`src/rtl/seq_divider_if.sv`:
```
// Request/response handshake bundle for seq_divider.
// The slave modport is the divider side; master is the requester side.

interface seq_divider_if;
    logic        i_valid;
    logic        o_ready;
    logic [31:0] i_dividend;
    logic [31:0] i_divisor;
    logic        o_valid;
    logic        i_ready;
    logic [31:0] o_quotient;
    logic [31:0] o_remainder;

    modport slave (
        input  i_valid, i_dividend, i_divisor, i_ready,
        output o_ready, o_valid, o_quotient, o_remainder
    );

    modport master (
        output i_valid, i_dividend, i_divisor, i_ready,
        input  o_ready, o_valid, o_quotient, o_remainder
    );
endinterface

```
`src/rtl/seq_divider.sv`:
```
// Iterative unsigned 32-bit restoring divider retiring BITS_PER_CYCLE quotient bits per clock.
// Each trial subtraction is rem + ~divisor + 1 through its own 32-bit carry-lookahead adder.

module seq_divider_cla (
    input  logic [31:0] a,
    input  logic [31:0] b,
    input  logic        cin,
    output logic [31:0] sum,
    output logic        cout
);
    logic [31:0] g;
    logic [31:0] p;
    logic [7:0]  blk_g;
    logic [7:0]  blk_p;
    logic [8:0]  blk_c;
    logic [32:0] c;

    assign g = a & b;
    assign p = a ^ b;

    // 4-bit lookahead groups; group carries chain through group generate/propagate.
    // NOTE: every variable written in this block gets a value first, so no latch is inferred.
    always_comb begin
        blk_g = '0;
        blk_p = '0;
        blk_c = '0;
        c     = '0;
        for (int k = 0; k < 8; k++) begin
            blk_g[k] = g[4*k+3]
                     | (p[4*k+3] & g[4*k+2])
                     | (p[4*k+3] & p[4*k+2] & g[4*k+1])
                     | (p[4*k+3] & p[4*k+2] & p[4*k+1] & g[4*k]);
            blk_p[k] = &p[4*k +: 4];
        end
        blk_c[0] = cin;
        for (int k = 0; k < 8; k++) begin
            blk_c[k+1] = blk_g[k] | (blk_p[k] & blk_c[k]);
        end
        for (int k = 0; k < 8; k++) begin
            c[4*k]   = blk_c[k];
            c[4*k+1] = g[4*k] | (p[4*k] & blk_c[k]);
            c[4*k+2] = g[4*k+1] | (p[4*k+1] & g[4*k]) | (p[4*k+1] & p[4*k] & blk_c[k]);
            c[4*k+3] = g[4*k+2] | (p[4*k+2] & g[4*k+1]) | (p[4*k+2] & p[4*k+1] & g[4*k])
                     | (p[4*k+2] & p[4*k+1] & p[4*k] & blk_c[k]);
        end
        c[32] = blk_c[8];
    end

    assign sum  = p ^ c[31:0];
    assign cout = c[32];
endmodule

module seq_divider #(
    parameter int BITS_PER_CYCLE = 1
) (
    input  logic         clk,
    input  logic         rst,
    seq_divider_if.slave bus
);
    localparam int N_STEPS = 32 / BITS_PER_CYCLE;
    localparam int CNT_W   = $clog2(N_STEPS);
    localparam logic [CNT_W-1:0] CNT_LAST = CNT_W'(N_STEPS - 1);

    if (!(BITS_PER_CYCLE == 1 || BITS_PER_CYCLE == 2 || BITS_PER_CYCLE == 4)) begin : g_bad_bpc
        $error("seq_divider: BITS_PER_CYCLE must be 1, 2 or 4");
    end

    typedef enum logic [1:0] {
        ST_IDLE,
        ST_RUN,
        ST_DONE
    } state_e;

    state_e             state_q, state_d;
    logic [CNT_W-1:0]   cnt_q, cnt_d;
    logic [31:0]        divisor_q, divisor_d;
    logic [31:0]        rem_q, rem_d;
    logic [31:0]        quo_q, quo_d;
    logic [31:0]        res_quo_q, res_quo_d;
    logic [31:0]        res_rem_q, res_rem_d;
    logic [31:0]        rem_step;
    logic [31:0]        quo_step;
    logic               ready;
    logic               valid;

    // Cascade of restoring steps; quo shifts out dividend bits on top, quotient bits in at the bottom.
    for (genvar k = 0; k < BITS_PER_CYCLE; k++) begin : g_step
        logic [31:0] rem_in;
        logic [31:0] quo_in;
        logic [31:0] trial;
        logic [31:0] diff;
        logic [31:0] rem_out;
        logic [31:0] quo_out;
        logic        carry;
        logic        ge;

        if (k == 0) begin : g_head
            assign rem_in = rem_q;
            assign quo_in = quo_q;
        end else begin : g_link
            assign rem_in = g_step[k-1].rem_out;
            assign quo_in = g_step[k-1].quo_out;
        end

        assign trial = {rem_in[30:0], quo_in[31]};

        seq_divider_cla u_cla (
            .a    (trial),
            .b    (~divisor_q),
            .cin  (1'b1),
            .sum  (diff),
            .cout (carry)
        );

        // rem_in[31] is bit 32 of the shifted remainder: when set, t >= divisor whatever the borrow.
        assign ge      = rem_in[31] | carry;
        assign rem_out = ge ? diff : trial;
        assign quo_out = {quo_in[30:0], ge};
    end

    assign rem_step = g_step[BITS_PER_CYCLE-1].rem_out;
    assign quo_step = g_step[BITS_PER_CYCLE-1].quo_out;

    always_comb begin
        state_d   = state_q;
        cnt_d     = cnt_q;
        divisor_d = divisor_q;
        rem_d     = rem_q;
        quo_d     = quo_q;
        res_quo_d = res_quo_q;
        res_rem_d = res_rem_q;
        ready     = 1'b0;
        valid     = 1'b0;

        case (state_q)
            ST_IDLE: begin
                ready = 1'b1;
                if (bus.i_valid) begin
                    divisor_d = bus.i_divisor;
                    rem_d     = '0;
                    quo_d     = bus.i_dividend;
                    cnt_d     = '0;
                    state_d   = ST_RUN;
                end
            end
            ST_RUN: begin
                rem_d = rem_step;
                quo_d = quo_step;
                cnt_d = cnt_q + CNT_W'(1);
                if (cnt_q == CNT_LAST) begin
                    res_quo_d = quo_step;
                    res_rem_d = rem_step;
                    state_d   = ST_DONE;
                end
            end
            ST_DONE: begin
                valid = 1'b1;
                if (bus.i_ready) begin
                    state_d = ST_IDLE;
                end
            end
            default: state_d = ST_IDLE;
        endcase
    end

    // NOTE: state registers use non-blocking assignments so every flop samples pre-edge values.
    always_ff @(posedge clk) begin
        if (rst) begin
            state_q   <= ST_IDLE;
            cnt_q     <= '0;
            divisor_q <= '0;
            rem_q     <= '0;
            quo_q     <= '0;
            res_quo_q <= '0;
            res_rem_q <= '0;
        end else begin
            state_q   <= state_d;
            cnt_q     <= cnt_d;
            divisor_q <= divisor_d;
            rem_q     <= rem_d;
            quo_q     <= quo_d;
            res_quo_q <= res_quo_d;
            res_rem_q <= res_rem_d;
        end
    end

    assign bus.o_ready     = ready;
    assign bus.o_valid     = valid;
    assign bus.o_quotient  = res_quo_q;
    assign bus.o_remainder = res_rem_q;
endmodule

```
`src/flat_wrapper.sv`:
```
// flat-port wrapper written by rule: the top's interface ports become plain ports
module seq_divider_flat 
#(
    parameter int BITS_PER_CYCLE = 1
)
  (clk, rst, bus_i_valid, bus_i_dividend, bus_i_divisor, bus_i_ready, bus_o_ready, bus_o_valid, bus_o_quotient, bus_o_remainder);
  seq_divider_if bus_i ();
  input  logic clk;
  input  logic rst;
  input wire logic [$bits(bus_i.i_valid)-1:0] bus_i_valid;
  input wire logic [$bits(bus_i.i_dividend)-1:0] bus_i_dividend;
  input wire logic [$bits(bus_i.i_divisor)-1:0] bus_i_divisor;
  input wire logic [$bits(bus_i.i_ready)-1:0] bus_i_ready;
  output wire logic [$bits(bus_i.o_ready)-1:0] bus_o_ready;
  output wire logic [$bits(bus_i.o_valid)-1:0] bus_o_valid;
  output wire logic [$bits(bus_i.o_quotient)-1:0] bus_o_quotient;
  output wire logic [$bits(bus_i.o_remainder)-1:0] bus_o_remainder;
  assign bus_i.i_valid = bus_i_valid;
  assign bus_i.i_dividend = bus_i_dividend;
  assign bus_i.i_divisor = bus_i_divisor;
  assign bus_i.i_ready = bus_i_ready;
  assign bus_o_ready = bus_i.o_ready;
  assign bus_o_valid = bus_i.o_valid;
  assign bus_o_quotient = bus_i.o_quotient;
  assign bus_o_remainder = bus_i.o_remainder;
  seq_divider #(.BITS_PER_CYCLE(BITS_PER_CYCLE)) u_core (.clk(clk), .rst(rst), .bus(bus_i));
endmodule
```
`config.mk`:
```
export PLATFORM = ihp-sg13g2
export DESIGN_NAME = seq_divider_flat
export DESIGN_NICKNAME = d
export VERILOG_FILES = /design/src/rtl/seq_divider_if.sv /design/src/rtl/seq_divider.sv /design/src/flat_wrapper.sv
export SDC_FILE = /design/constraint.sdc
export NUM_CORES = 1
export LEC_CHECK = 0
export BUFFER_PORTS_ARGS = -buffer_cell sg13g2_buf_4
export CAP_MARGIN = 20
export CORE_ASPECT_RATIO = 1.2
export CORE_MARGIN = 20
export CORE_UTILIZATION = 60
export CTS_BUF_LIST = sg13g2_buf_8
export DETAILED_ROUTE_END_ITERATION = 8
export HOLD_SLACK_MARGIN = 0.1
export PLACE_DENSITY_LB_ADDON = 0.12
export SKIP_LAST_GASP = 1
export SLEW_MARGIN = 5
export SYNTH_ARGS = -nofsm -noshare
export SYNTH_HDL_FRONTEND = slang
export SYNTH_SLANG_ARGS = --single-unit
```
`constraint.sdc`:
```
create_clock -name clk -period 4 [get_ports clk]
set_input_delay 0.6 -clock clk [delete_from_list [all_inputs] [get_ports clk]]
set_output_delay 0.6 -clock clk [all_outputs]
set_load 0.01 [all_outputs]
```
* Word level (Yosys, flattened, before mapping)
Cells that the tools add are included.
Storage, ports and cells: flip-flop bits (word level) 167, bits of input ports 68, word-level logic and storage cells 242, output and inout port bits 66
Cells by class: reduce and logical (&&, ||, !) cells 14, mux-type cells 13, equality and inequality tests 6, add/sub/neg operators 1, bitwise logic cells 201
Operator list (count):
- one-hot mux 32 bit (2 select lines) | 2
- bitwise AND 1 bit | 116
- two-way mux 32 bit | 3
- OR 1 bit | 81
- XOR 32 bit | 2
- bitwise AND 32 bit | 1
- inverter 32 bit | 1
- AND reduction 4 bit | 8
- one-hot mux 5 bit (2 select lines) | 1
- two-way mux 2 bit | 3
- one-hot mux 2 bit (3 select lines) | 1
- AND reduction 2 bit | 3
- adder 5 x 1 -> 5 bit, second input constant | 1
- equality test 5 bit, second input constant | 1
- two-way mux 5 bit | 1
- != test 2 bit, second input constant | 2
- AND reduction 3 bit | 1
- equality test 2 x 1 -> 1 bit, second input constant | 1
- equality test 2 bit, second input constant | 1
- logical NOT 2 bit | 1
- two-way mux 1 bit | 2
- != test 2 x 1 -> 1 bit, second input constant | 1
- nonzero test 2 bit | 1

* Depth between registers and ports, before layout
Gate-level depths: netlist of run 1.
word-level depth 24, depth in mapped cells 16, mapped depth without buffers 11

* By module
A second synthesis of run 1 with hierarchy kept.
Second synthesis, totals: cell total of the unflattened synthesis 1099, area, all modules 17673.7 um^2
Modules (own cells, without submodules):
- seq_divider | instances 1, area each 14794.5 um^2, cells each 822, sequential area each 8181.1 um^2
- seq_divider_cla | instances 1, area each 2879.2 um^2, cells each 277, sequential area each 0.0 um^2

* Worst setup path after synthesis of run 1
No wires, ideal clock.
kind flip-flop to flip-flop, start point reg u_core.divisor_q[0], end point reg u_core.res_rem_q[22] (netlist: u_core.bus.o_remainder[22]), path slack 2.117 ns, buffers on the path 2, data required time 3.861 ns, setup time 0.139 ns, arrival time 1.744 ns, stages on the path, launching flop included 14, period minus slack after synthesis 1.883 ns, path through dfrbpq_1 nor2b_2 a221oi_1 o21ai_1 buf_4 o21ai_1 buf_4 a221oi_1 nor4_1 or4_1 o21ai_1 xnor2_1 mux2_1 a221oi_1
Between the ends: word-level cells in the longest chain between the ends 21, elaborated cells between the ends (all ways) 26, those cells by class mux (1); bitwise (24); reduce/logical (1)
RTL lines:
- start, declared | line seq_divider.sv:76 | logic [31:0] divisor_q, divisor_d;
- start signal, assigned | line seq_divider.sv:179 | divisor_q <= divisor_d;
- inverter 32 bit * | line seq_divider.sv:109 | .b (~divisor_q),
- bitwise AND 32 bit | line seq_divider.sv:18 | assign g = a & b;
- bitwise AND 1 bit | line seq_divider.sv:32 | | (p[4*k+3] & p[4*k+2] & p[4*k+1] & g[4*k]);
- OR 1 bit | line seq_divider.sv:32
- OR 1 bit * | line seq_divider.sv:37 | blk_c[k+1] = blk_g[k] | (blk_p[k] & blk_c[k]);
- bitwise AND 1 bit * | line seq_divider.sv:37
- OR 1 bit * | line seq_divider.sv:37
- bitwise AND 1 bit * | line seq_divider.sv:37
- [... 5 more ...]
- bitwise AND 1 bit | line seq_divider.sv:37
- OR 1 bit | line seq_divider.sv:37
- bitwise AND 1 bit | line seq_divider.sv:37
- OR 1 bit | line seq_divider.sv:37
- bitwise AND 1 bit | line seq_divider.sv:37
- OR 1 bit | line seq_divider.sv:37
- OR 1 bit | line seq_divider.sv:116 | assign ge = rem_in[31] | carry;
- two-way mux 32 bit * | line seq_divider.sv:117 | assign rem_out = ge ? diff : trial;
- end signal, assigned | line seq_divider.sv:183 | res_rem_q <= res_rem_d;
- end, declared | line seq_divider.sv:80 | logic [31:0] res_rem_q, res_rem_d;
Mark *: on every way between the ends. The rest lies on a longest branch, timed or not. A chain may end at the register's enable or synchronous reset.

* Final worst setup path of run 1
start point reg u_core.divisor_q[0], end point reg u_core.res_rem_q[17] (netlist: u_core.bus.o_remainder[17])
Between the ends: word-level cells in the longest chain between the ends 21, elaborated cells between the ends (all ways) 26, those cells by class mux (1); bitwise (24); reduce/logical (1)
RTL lines (line):
- inverter 32 bit * | seq_divider.sv:109
- bitwise AND 32 bit | seq_divider.sv:18
- bitwise AND 1 bit | seq_divider.sv:32
- OR 1 bit | seq_divider.sv:32
- OR 1 bit * | seq_divider.sv:37
- bitwise AND 1 bit * | seq_divider.sv:37
- OR 1 bit * | seq_divider.sv:37
- bitwise AND 1 bit * | seq_divider.sv:37
- [... 5 more ...]
- bitwise AND 1 bit | seq_divider.sv:37
- OR 1 bit | seq_divider.sv:37
- bitwise AND 1 bit | seq_divider.sv:37
- OR 1 bit | seq_divider.sv:37
- bitwise AND 1 bit | seq_divider.sv:37
- OR 1 bit | seq_divider.sv:37
- OR 1 bit | seq_divider.sv:116
- two-way mux 32 bit * | seq_divider.sv:117
Marked as above.

==> flow_summary.ini, run 1 <==
[setup_path]
reg2reg_slack_ns = 1.43
wp_data_required_ns = 4.17
critPathCaptureType = register
timing.setup.critical_path_class = reg2reg
worstPathMaxFanout = 8
worstPathArrival_ns = 2.73
startpoint_type = register

[timing]
slew_headroom = 0.830
fmax_ghz = 0.390
timing_max_transition_violations_final = 0
final_min_period_over_clock_period = 0.642
timing.final.hold_violations = 0
min_period_ns = 2.57
fanout_violations = 1
setup_ws_ns = 1.43
setup_viol_count_final = 0
timing.setup.tns_ns = 0
finClkSkew_ns = 0.00812
rsz0062_at_grt = no
hold_ws_ns = 0.297
tightestPinTransition_ns = 0.427

[drt]
totalWireLength_um = 34100
drt_first_iter_violations = 464
route.detailed.vias_per_inst = 5.70
firstDrtPassIters = 5
via_count = 8340
drc_violations_left = 0
antenna_left = 0
detail_route.wl_per_cell_um = 23.3

[layout]
area.sequential_um2 = 8180
finish.utilization = 0.762
nets = 1527
area_delta_synth_final_pct = 24.5
layout.cells.most_common_list = nand2_1, dfrbpq_1, tiehi
antenna_cells_inserted = 0
layout_commonest_cell = nand2_1
post-route-cell-area_um2 = 21200
n_fill_cell = 1242
finish.cell_count_without_fillers = 1464
multi_input_gate_area_um2 = 7890
drive_above_1_share = 0.141

[floorplan]
floorplan.core_area_um2 = 27800
taps = 0
floorplan.rows = 48
start_util = 0.613
dieArea_um2 = 43500
num_io_pins = 134
die_h_um = 224
die_width_um = 194

[yosys]
synth_cells = 1114
synth.ff_latch_count = 167
syn-mean-instance-area_um2 = 15.3
synth.yosys.seq_area_share = 0.481
post_synth_instance_area_um2 = 17000
ys_warn_count = 1
post_synth_num_cell_types = 39
commonest_register_cell_after_synthesis = dfrbpq_1

[power]
power.density_nw_per_um2 = 198
power_leakage_nw = 547
total_power_mw = 4.19
ir_worst_vdd_mv = 2.61

[clocking]
insertion_delay_ns = 0.31
cts.htree.levels = 5
num_cts_buffers = 49
clock_tree_from_tritoncts = built
cts_root_buf = buf_8
cts-root-to-sink-buffers = 3
cts-hold-fix-buffers = 0
clk_pin_slew_ns = 0.03
post_cts_resize_count = 0
cts_setup_buffers = 0
clock_sink_count = 167

[outcome]
violations_in_the_final_reports = max-fanout violations
run_status = complete, but fails checks

[placement]
detailedPlacementHpwl_um = 26900
io_buffer_count = 133
finalWeightedCongestion = 0.545
placed_cells = 1408
place_ws_ns = 1.49
placement.cell_area_um2 = 20000

[global_route]
global_route.usage.total = 0.107
grt_pass1_vias = 8344
grt_first_pass_wirelength_um = 54400
pin_count_of_the_biggest_net_entering_global_routing = 17
globalRoute.totalOverflow = 0
antenna_found_initial = 0

[worst_hold_path]
hold_class = reg2reg

[run]
timing.max_cap.violations = 0
worst paths after layout:
path                                  from                         end  depth (start not counted)
hold reg to reg   u_core.bus.o_quotient[7]    u_core.bus.o_quotient[7]                          2
hold / removal    u_core.bus.o_quotient[7]    u_core.bus.o_quotient[7]                          2
setup / recovery       u_core.divisor_q[0]  u_core.bus.o_remainder[17]                         13
setup reg to reg       u_core.divisor_q[0]  u_core.bus.o_remainder[17]                         13
critical path, stage by stage, from the launching register on:
cell      delay (ns)
dfrbpq_1        0.22
nor2b_2         0.16
a221oi_1        0.09
o21ai_1         0.25
o21ai_1         0.26
nand2_1         0.11
a21oi_2         0.12
a221oi_1        0.34
buf_1           0.24
buf_1           0.23
a22oi_1         0.13
xor2_1          0.14
nor2_1          0.07
nor3_1          0.08
Yosys cell counts, types with 21 or more instances:
master    number  area (um^2)
a21oi_1      108          980
buf_1         63          457
dfrbpq_1     167         8180
inv_1         36          196
mux2_1        34          617
nand2_1      190         1380
nand2b_1      29          263
nor2_1       122          885
nor2b_1       21          191
nor3_1        62          562
o21ai_1       75          680
xnor2_1       36          523
final cells by class:
| class | instances | share of cell area |
|---|---|---|
| Multi-Input combinational cell | 826 | 0.372 |
| Clock buffer | 49 | 0.0546 |
| Tie cell | 167 | 0.0572 |
| Timing Repair Buffer | 210 | 0.118 |
| Inverter | 38 | 0.0101 |
| Clock inverter | 7 | 0.00180 |
| Sequential cell | 167 | 0.386 |
metal layers:
layer	global-route usage	wire [um]
Metal2	0.279	18700
Metal3	0.159	13900
Metal4	0.000501	1380
Metal5	0	74
sequential cells by signal (all words and copies together) (netlist names):
signal,count
u_core.state_q,2
u_core.bus.o_remainder,32
u_core.divisor_q,32
u_core.g_step.quo_in,32
u_core.g_step.rem_in,32
u_core.cnt_q,5
u_core.bus.o_quotient,32
cells by family after synthesis:
logic type | after synthesis | synth area share
DFF | 167 | 0.481
buffers and inverters | 120 | 0.0552
muxes | 34 | 0.0363
AOI/OAI and AO/OA | 225 | 0.130
and+or+nand+nor | 519 | 0.256
xor gates and xnor gates | 48 | 0.0409
other | 1 | 0.000426
power breakdown:
part | total, mW | switching [mW] | internal (mW)
Combinational | 0.409 | 0.231 | 0.178
Sequential | 2.37 | 0.0392 | 2.33
Clock | 1.41 | 0.504 | 0.901
Total | 4.19 | 0.774 | 3.41
(Power assumes the default switching activity.)
==> run 2: changes to the inputs <==
--- a/config.mk
+++ b/config.mk
@@ -9,7 +9,7 @@
 export CAP_MARGIN = 20
 export CORE_ASPECT_RATIO = 1.2
 export CORE_MARGIN = 20
-export CORE_UTILIZATION = 60
+export CORE_UTILIZATION = 59
 export CTS_BUF_LIST = sg13g2_buf_8
 export DETAILED_ROUTE_END_ITERATION = 8
 export HOLD_SLACK_MARGIN = 0.1
==> constraint.sdc (replaced) <==
create_clock -name clk -period 2.6 [get_ports clk]
set_input_delay 0.39 -clock clk [delete_from_list [all_inputs] [get_ports clk]]
set_output_delay 0.39 -clock clk [all_outputs]
set_load 0.01 [all_outputs]
==> run 2 against run 1 <==
Compared with the run above:
- the flow still finishes with violations (max-fanout violations)
- cell count increased by 0.61%
- non-clock buffer count up 9
- combinational power rose by 57%
- sequential cell count stayed put
- worst hold slack lost 0.042 ns
- sequential share of layout area fell by 0.13 points
- global-route usage is 0.17 points lower
- routed wire length grew 0.29%
- fmax up 12%
- via count is 0.95% lower
- worst setup slack got worse by 1.1 ns
- largest cell class unchanged
- highest routed layer is now Metal4
==> flow_summary.ini, run 2 (synthesis gave the netlist of run 1 again) <==
[outcome]
run_status = complete, but fails checks
violations_in_the_final_reports = max-fanout violations

[drt]
metal3_wirelength_um = 14100
detailroute.wirelength.metal4_um = 936
firstDrtPassIters = 4
route.detailed.vias_per_inst = 5.61
via_count = 8261
drc_violations_left = 0
wl_metal2_um = 19200
drt_first_iter_violations = 428
totalWireLength_um = 34200
antenna_left = 0
detail_route.wl_per_cell_um = 23.2

[clocking]
clock_sink_count = 167
insertion_delay_ns = 0.31
cts_root_buf = buf_8
post_cts_resize_count = 0
clk_pin_slew_ns = 0.03
cts-root-to-sink-buffers = 3
cts.htree.levels = 5
clock_tree_from_tritoncts = built
num_cts_buffers = 49

[timing]
timing.setup.tns_ns = 0
timing_max_transition_violations_final = 0
finClkSkew_ns = 0.0132
fanout_violations = 1
final_min_period_over_clock_period = 0.878
min_period_ns = 2.28
timing.final.hold_violations = 0
setup_viol_count_final = 0
fmax_ghz = 0.438
tightestPinTransition_ns = 0.437
slew_headroom = 0.826
rsz0062_at_grt = no

[floorplan]
num_io_pins = 134
die_width_um = 195
die_h_um = 226
floorplan.core_area_um2 = 28000
dieArea_um2 = 44100
taps = 0
floorplan.rows = 48
start_util = 0.607

[global_route]
global_route.usage.total = 0.105
pin_count_of_the_biggest_net_entering_global_routing = 17
grt_first_pass_wirelength_um = 54400
antenna_found_initial = 0
globalRoute.totalOverflow = 0
grt_pass1_vias = 8311

[placement]
detailedPlacementHpwl_um = 26900
io_buffer_count = 133
finalWeightedCongestion = 0.545
placed_cells = 1414

[setup_path]
wp_data_required_ns = 2.76
path_delay_family = compound AO/OA/AOI/OAI gates
timing.setup.critical_path_class = reg2reg
crit_buf_inv = 3
worstPathCellList = nor2b_2, a221oi_1, o21ai_1, o21ai_1, nand2_1, a21oi_2, a221oi_1, buf_2, buf_1, buf_1, a21oi_1, xnor2_1, and2_1, nor3_1
startpoint_type = register
critical_path.slowest_cell = o21ai_1
critPathCaptureType = register
worst_path_largest_cell_delay_ns = 0.24
worstPathArrival_ns = 2.44
worstPathMaxFanout = 8

[layout]
layout_commonest_cell = nand2_1
nets = 1536
n_fill_cell = 1291
drive_above_1_share = 0.142
area_delta_synth_final_pct = 24.9
layout.cells.most_common_list = nand2_1, dfrbpq_1, tiehi
finish.cell_count_without_fillers = 1473
antenna_cells_inserted = 0

[run]
timing.max_cap.violations = 0

[power]
power_leakage_nw = 550
ir_worst_vdd_mv = 7.14
power.density_nw_per_um2 = 304

[worst_hold_path]
hold_class = in2reg
-- run 2: changes by cell type in the layout (fill, tap and decap cells not counted) --
cell	before	now
buf_1	77	84
buf_2	0	2
-- run 2: per-layer routing --
| layer | track usage | vias to the layer above | share of wire |
|---|---|---|---|
| Metal5 | 0 | - | 0 |
| Metal4 | 0.00111 | 0 | 0.027 |
| Metal3 | 0.153 | 171 | 0.41 |
| Metal2 | 0.281 | 3682 | 0.56 |
| Metal1 | - | 4408 | - |
-- run 2: layout make-up --
type                       count  area [um^2]  area share
sequential                   167         8180       0.385
multi-input combinational    826         7890       0.371
timing repair buffer         219         2560       0.120
tie                          167         1210      0.0570
clock buffer                  49         1160      0.0544
inverter                      38          214      0.0101
clock inverter                 7         38.1     0.00179
-- run 2: worst paths after layout --
check | start | to | slack, ns | depth (start not counted)
worst max register to register | u_core.divisor_q[0] | u_core.bus.o_remainder[12] | 0.32 | 14
worst min register to register | u_core.bus.o_quotient[8] | u_core.bus.o_quotient[8] | 0.29 | 2
worst min-delay path | bus_i_divisor[27] | u_core.divisor_q[27] | 0.25 | 3
worst max-delay path | u_core.divisor_q[0] | u_core.bus.o_remainder[12] | 0.32 | 14
-- run 2: repair_timing --
item / in CTS / in global routing
hold endpoints to repair: 0 / 0
hold buffers: 0 / 0
endpoints found under the setup margin: 0 / 1
setup buffers: 0 / 3
-- run 2: report_power, final --
group	internal [mW]	switching [mW]	total [mW]
combinational	0.278	0.362	0.641
sequential	3.59	0.0608	3.65
clock	1.39	0.774	2.16
-- run 2: worst reg2reg max path: stages, from the launching register on --
cell,delay (ns)
dfrbpq_1,0.21
nor2b_2,0.16
a221oi_1,0.10
o21ai_1,0.24
o21ai_1,0.18
nand2_1,0.09
a21oi_2,0.12
a221oi_1,0.16
buf_2,0.13
buf_1,0.11
buf_1,0.20
a21oi_1,0.12
xnor2_1,0.14
and2_1,0.09
nor3_1,0.10
-- run 2: stage by stage --
step           hold WS, ns   util  power [mW]  area [um^2]  setup WS [ns]
6_report             0.255  0.758        6.45        21200          0.317
5_1_grt              0.222  0.758        6.66        21200         0.0958
4_1_cts              0.240  0.757        6.45        21200          0.220
3_5_place_dp         0.291  0.714        4.30        20000          0.243
3_3_place_gp         0.287  0.714        4.28        20000          0.452
2_1_floorplan        0.272      -        4.14        18200          0.717
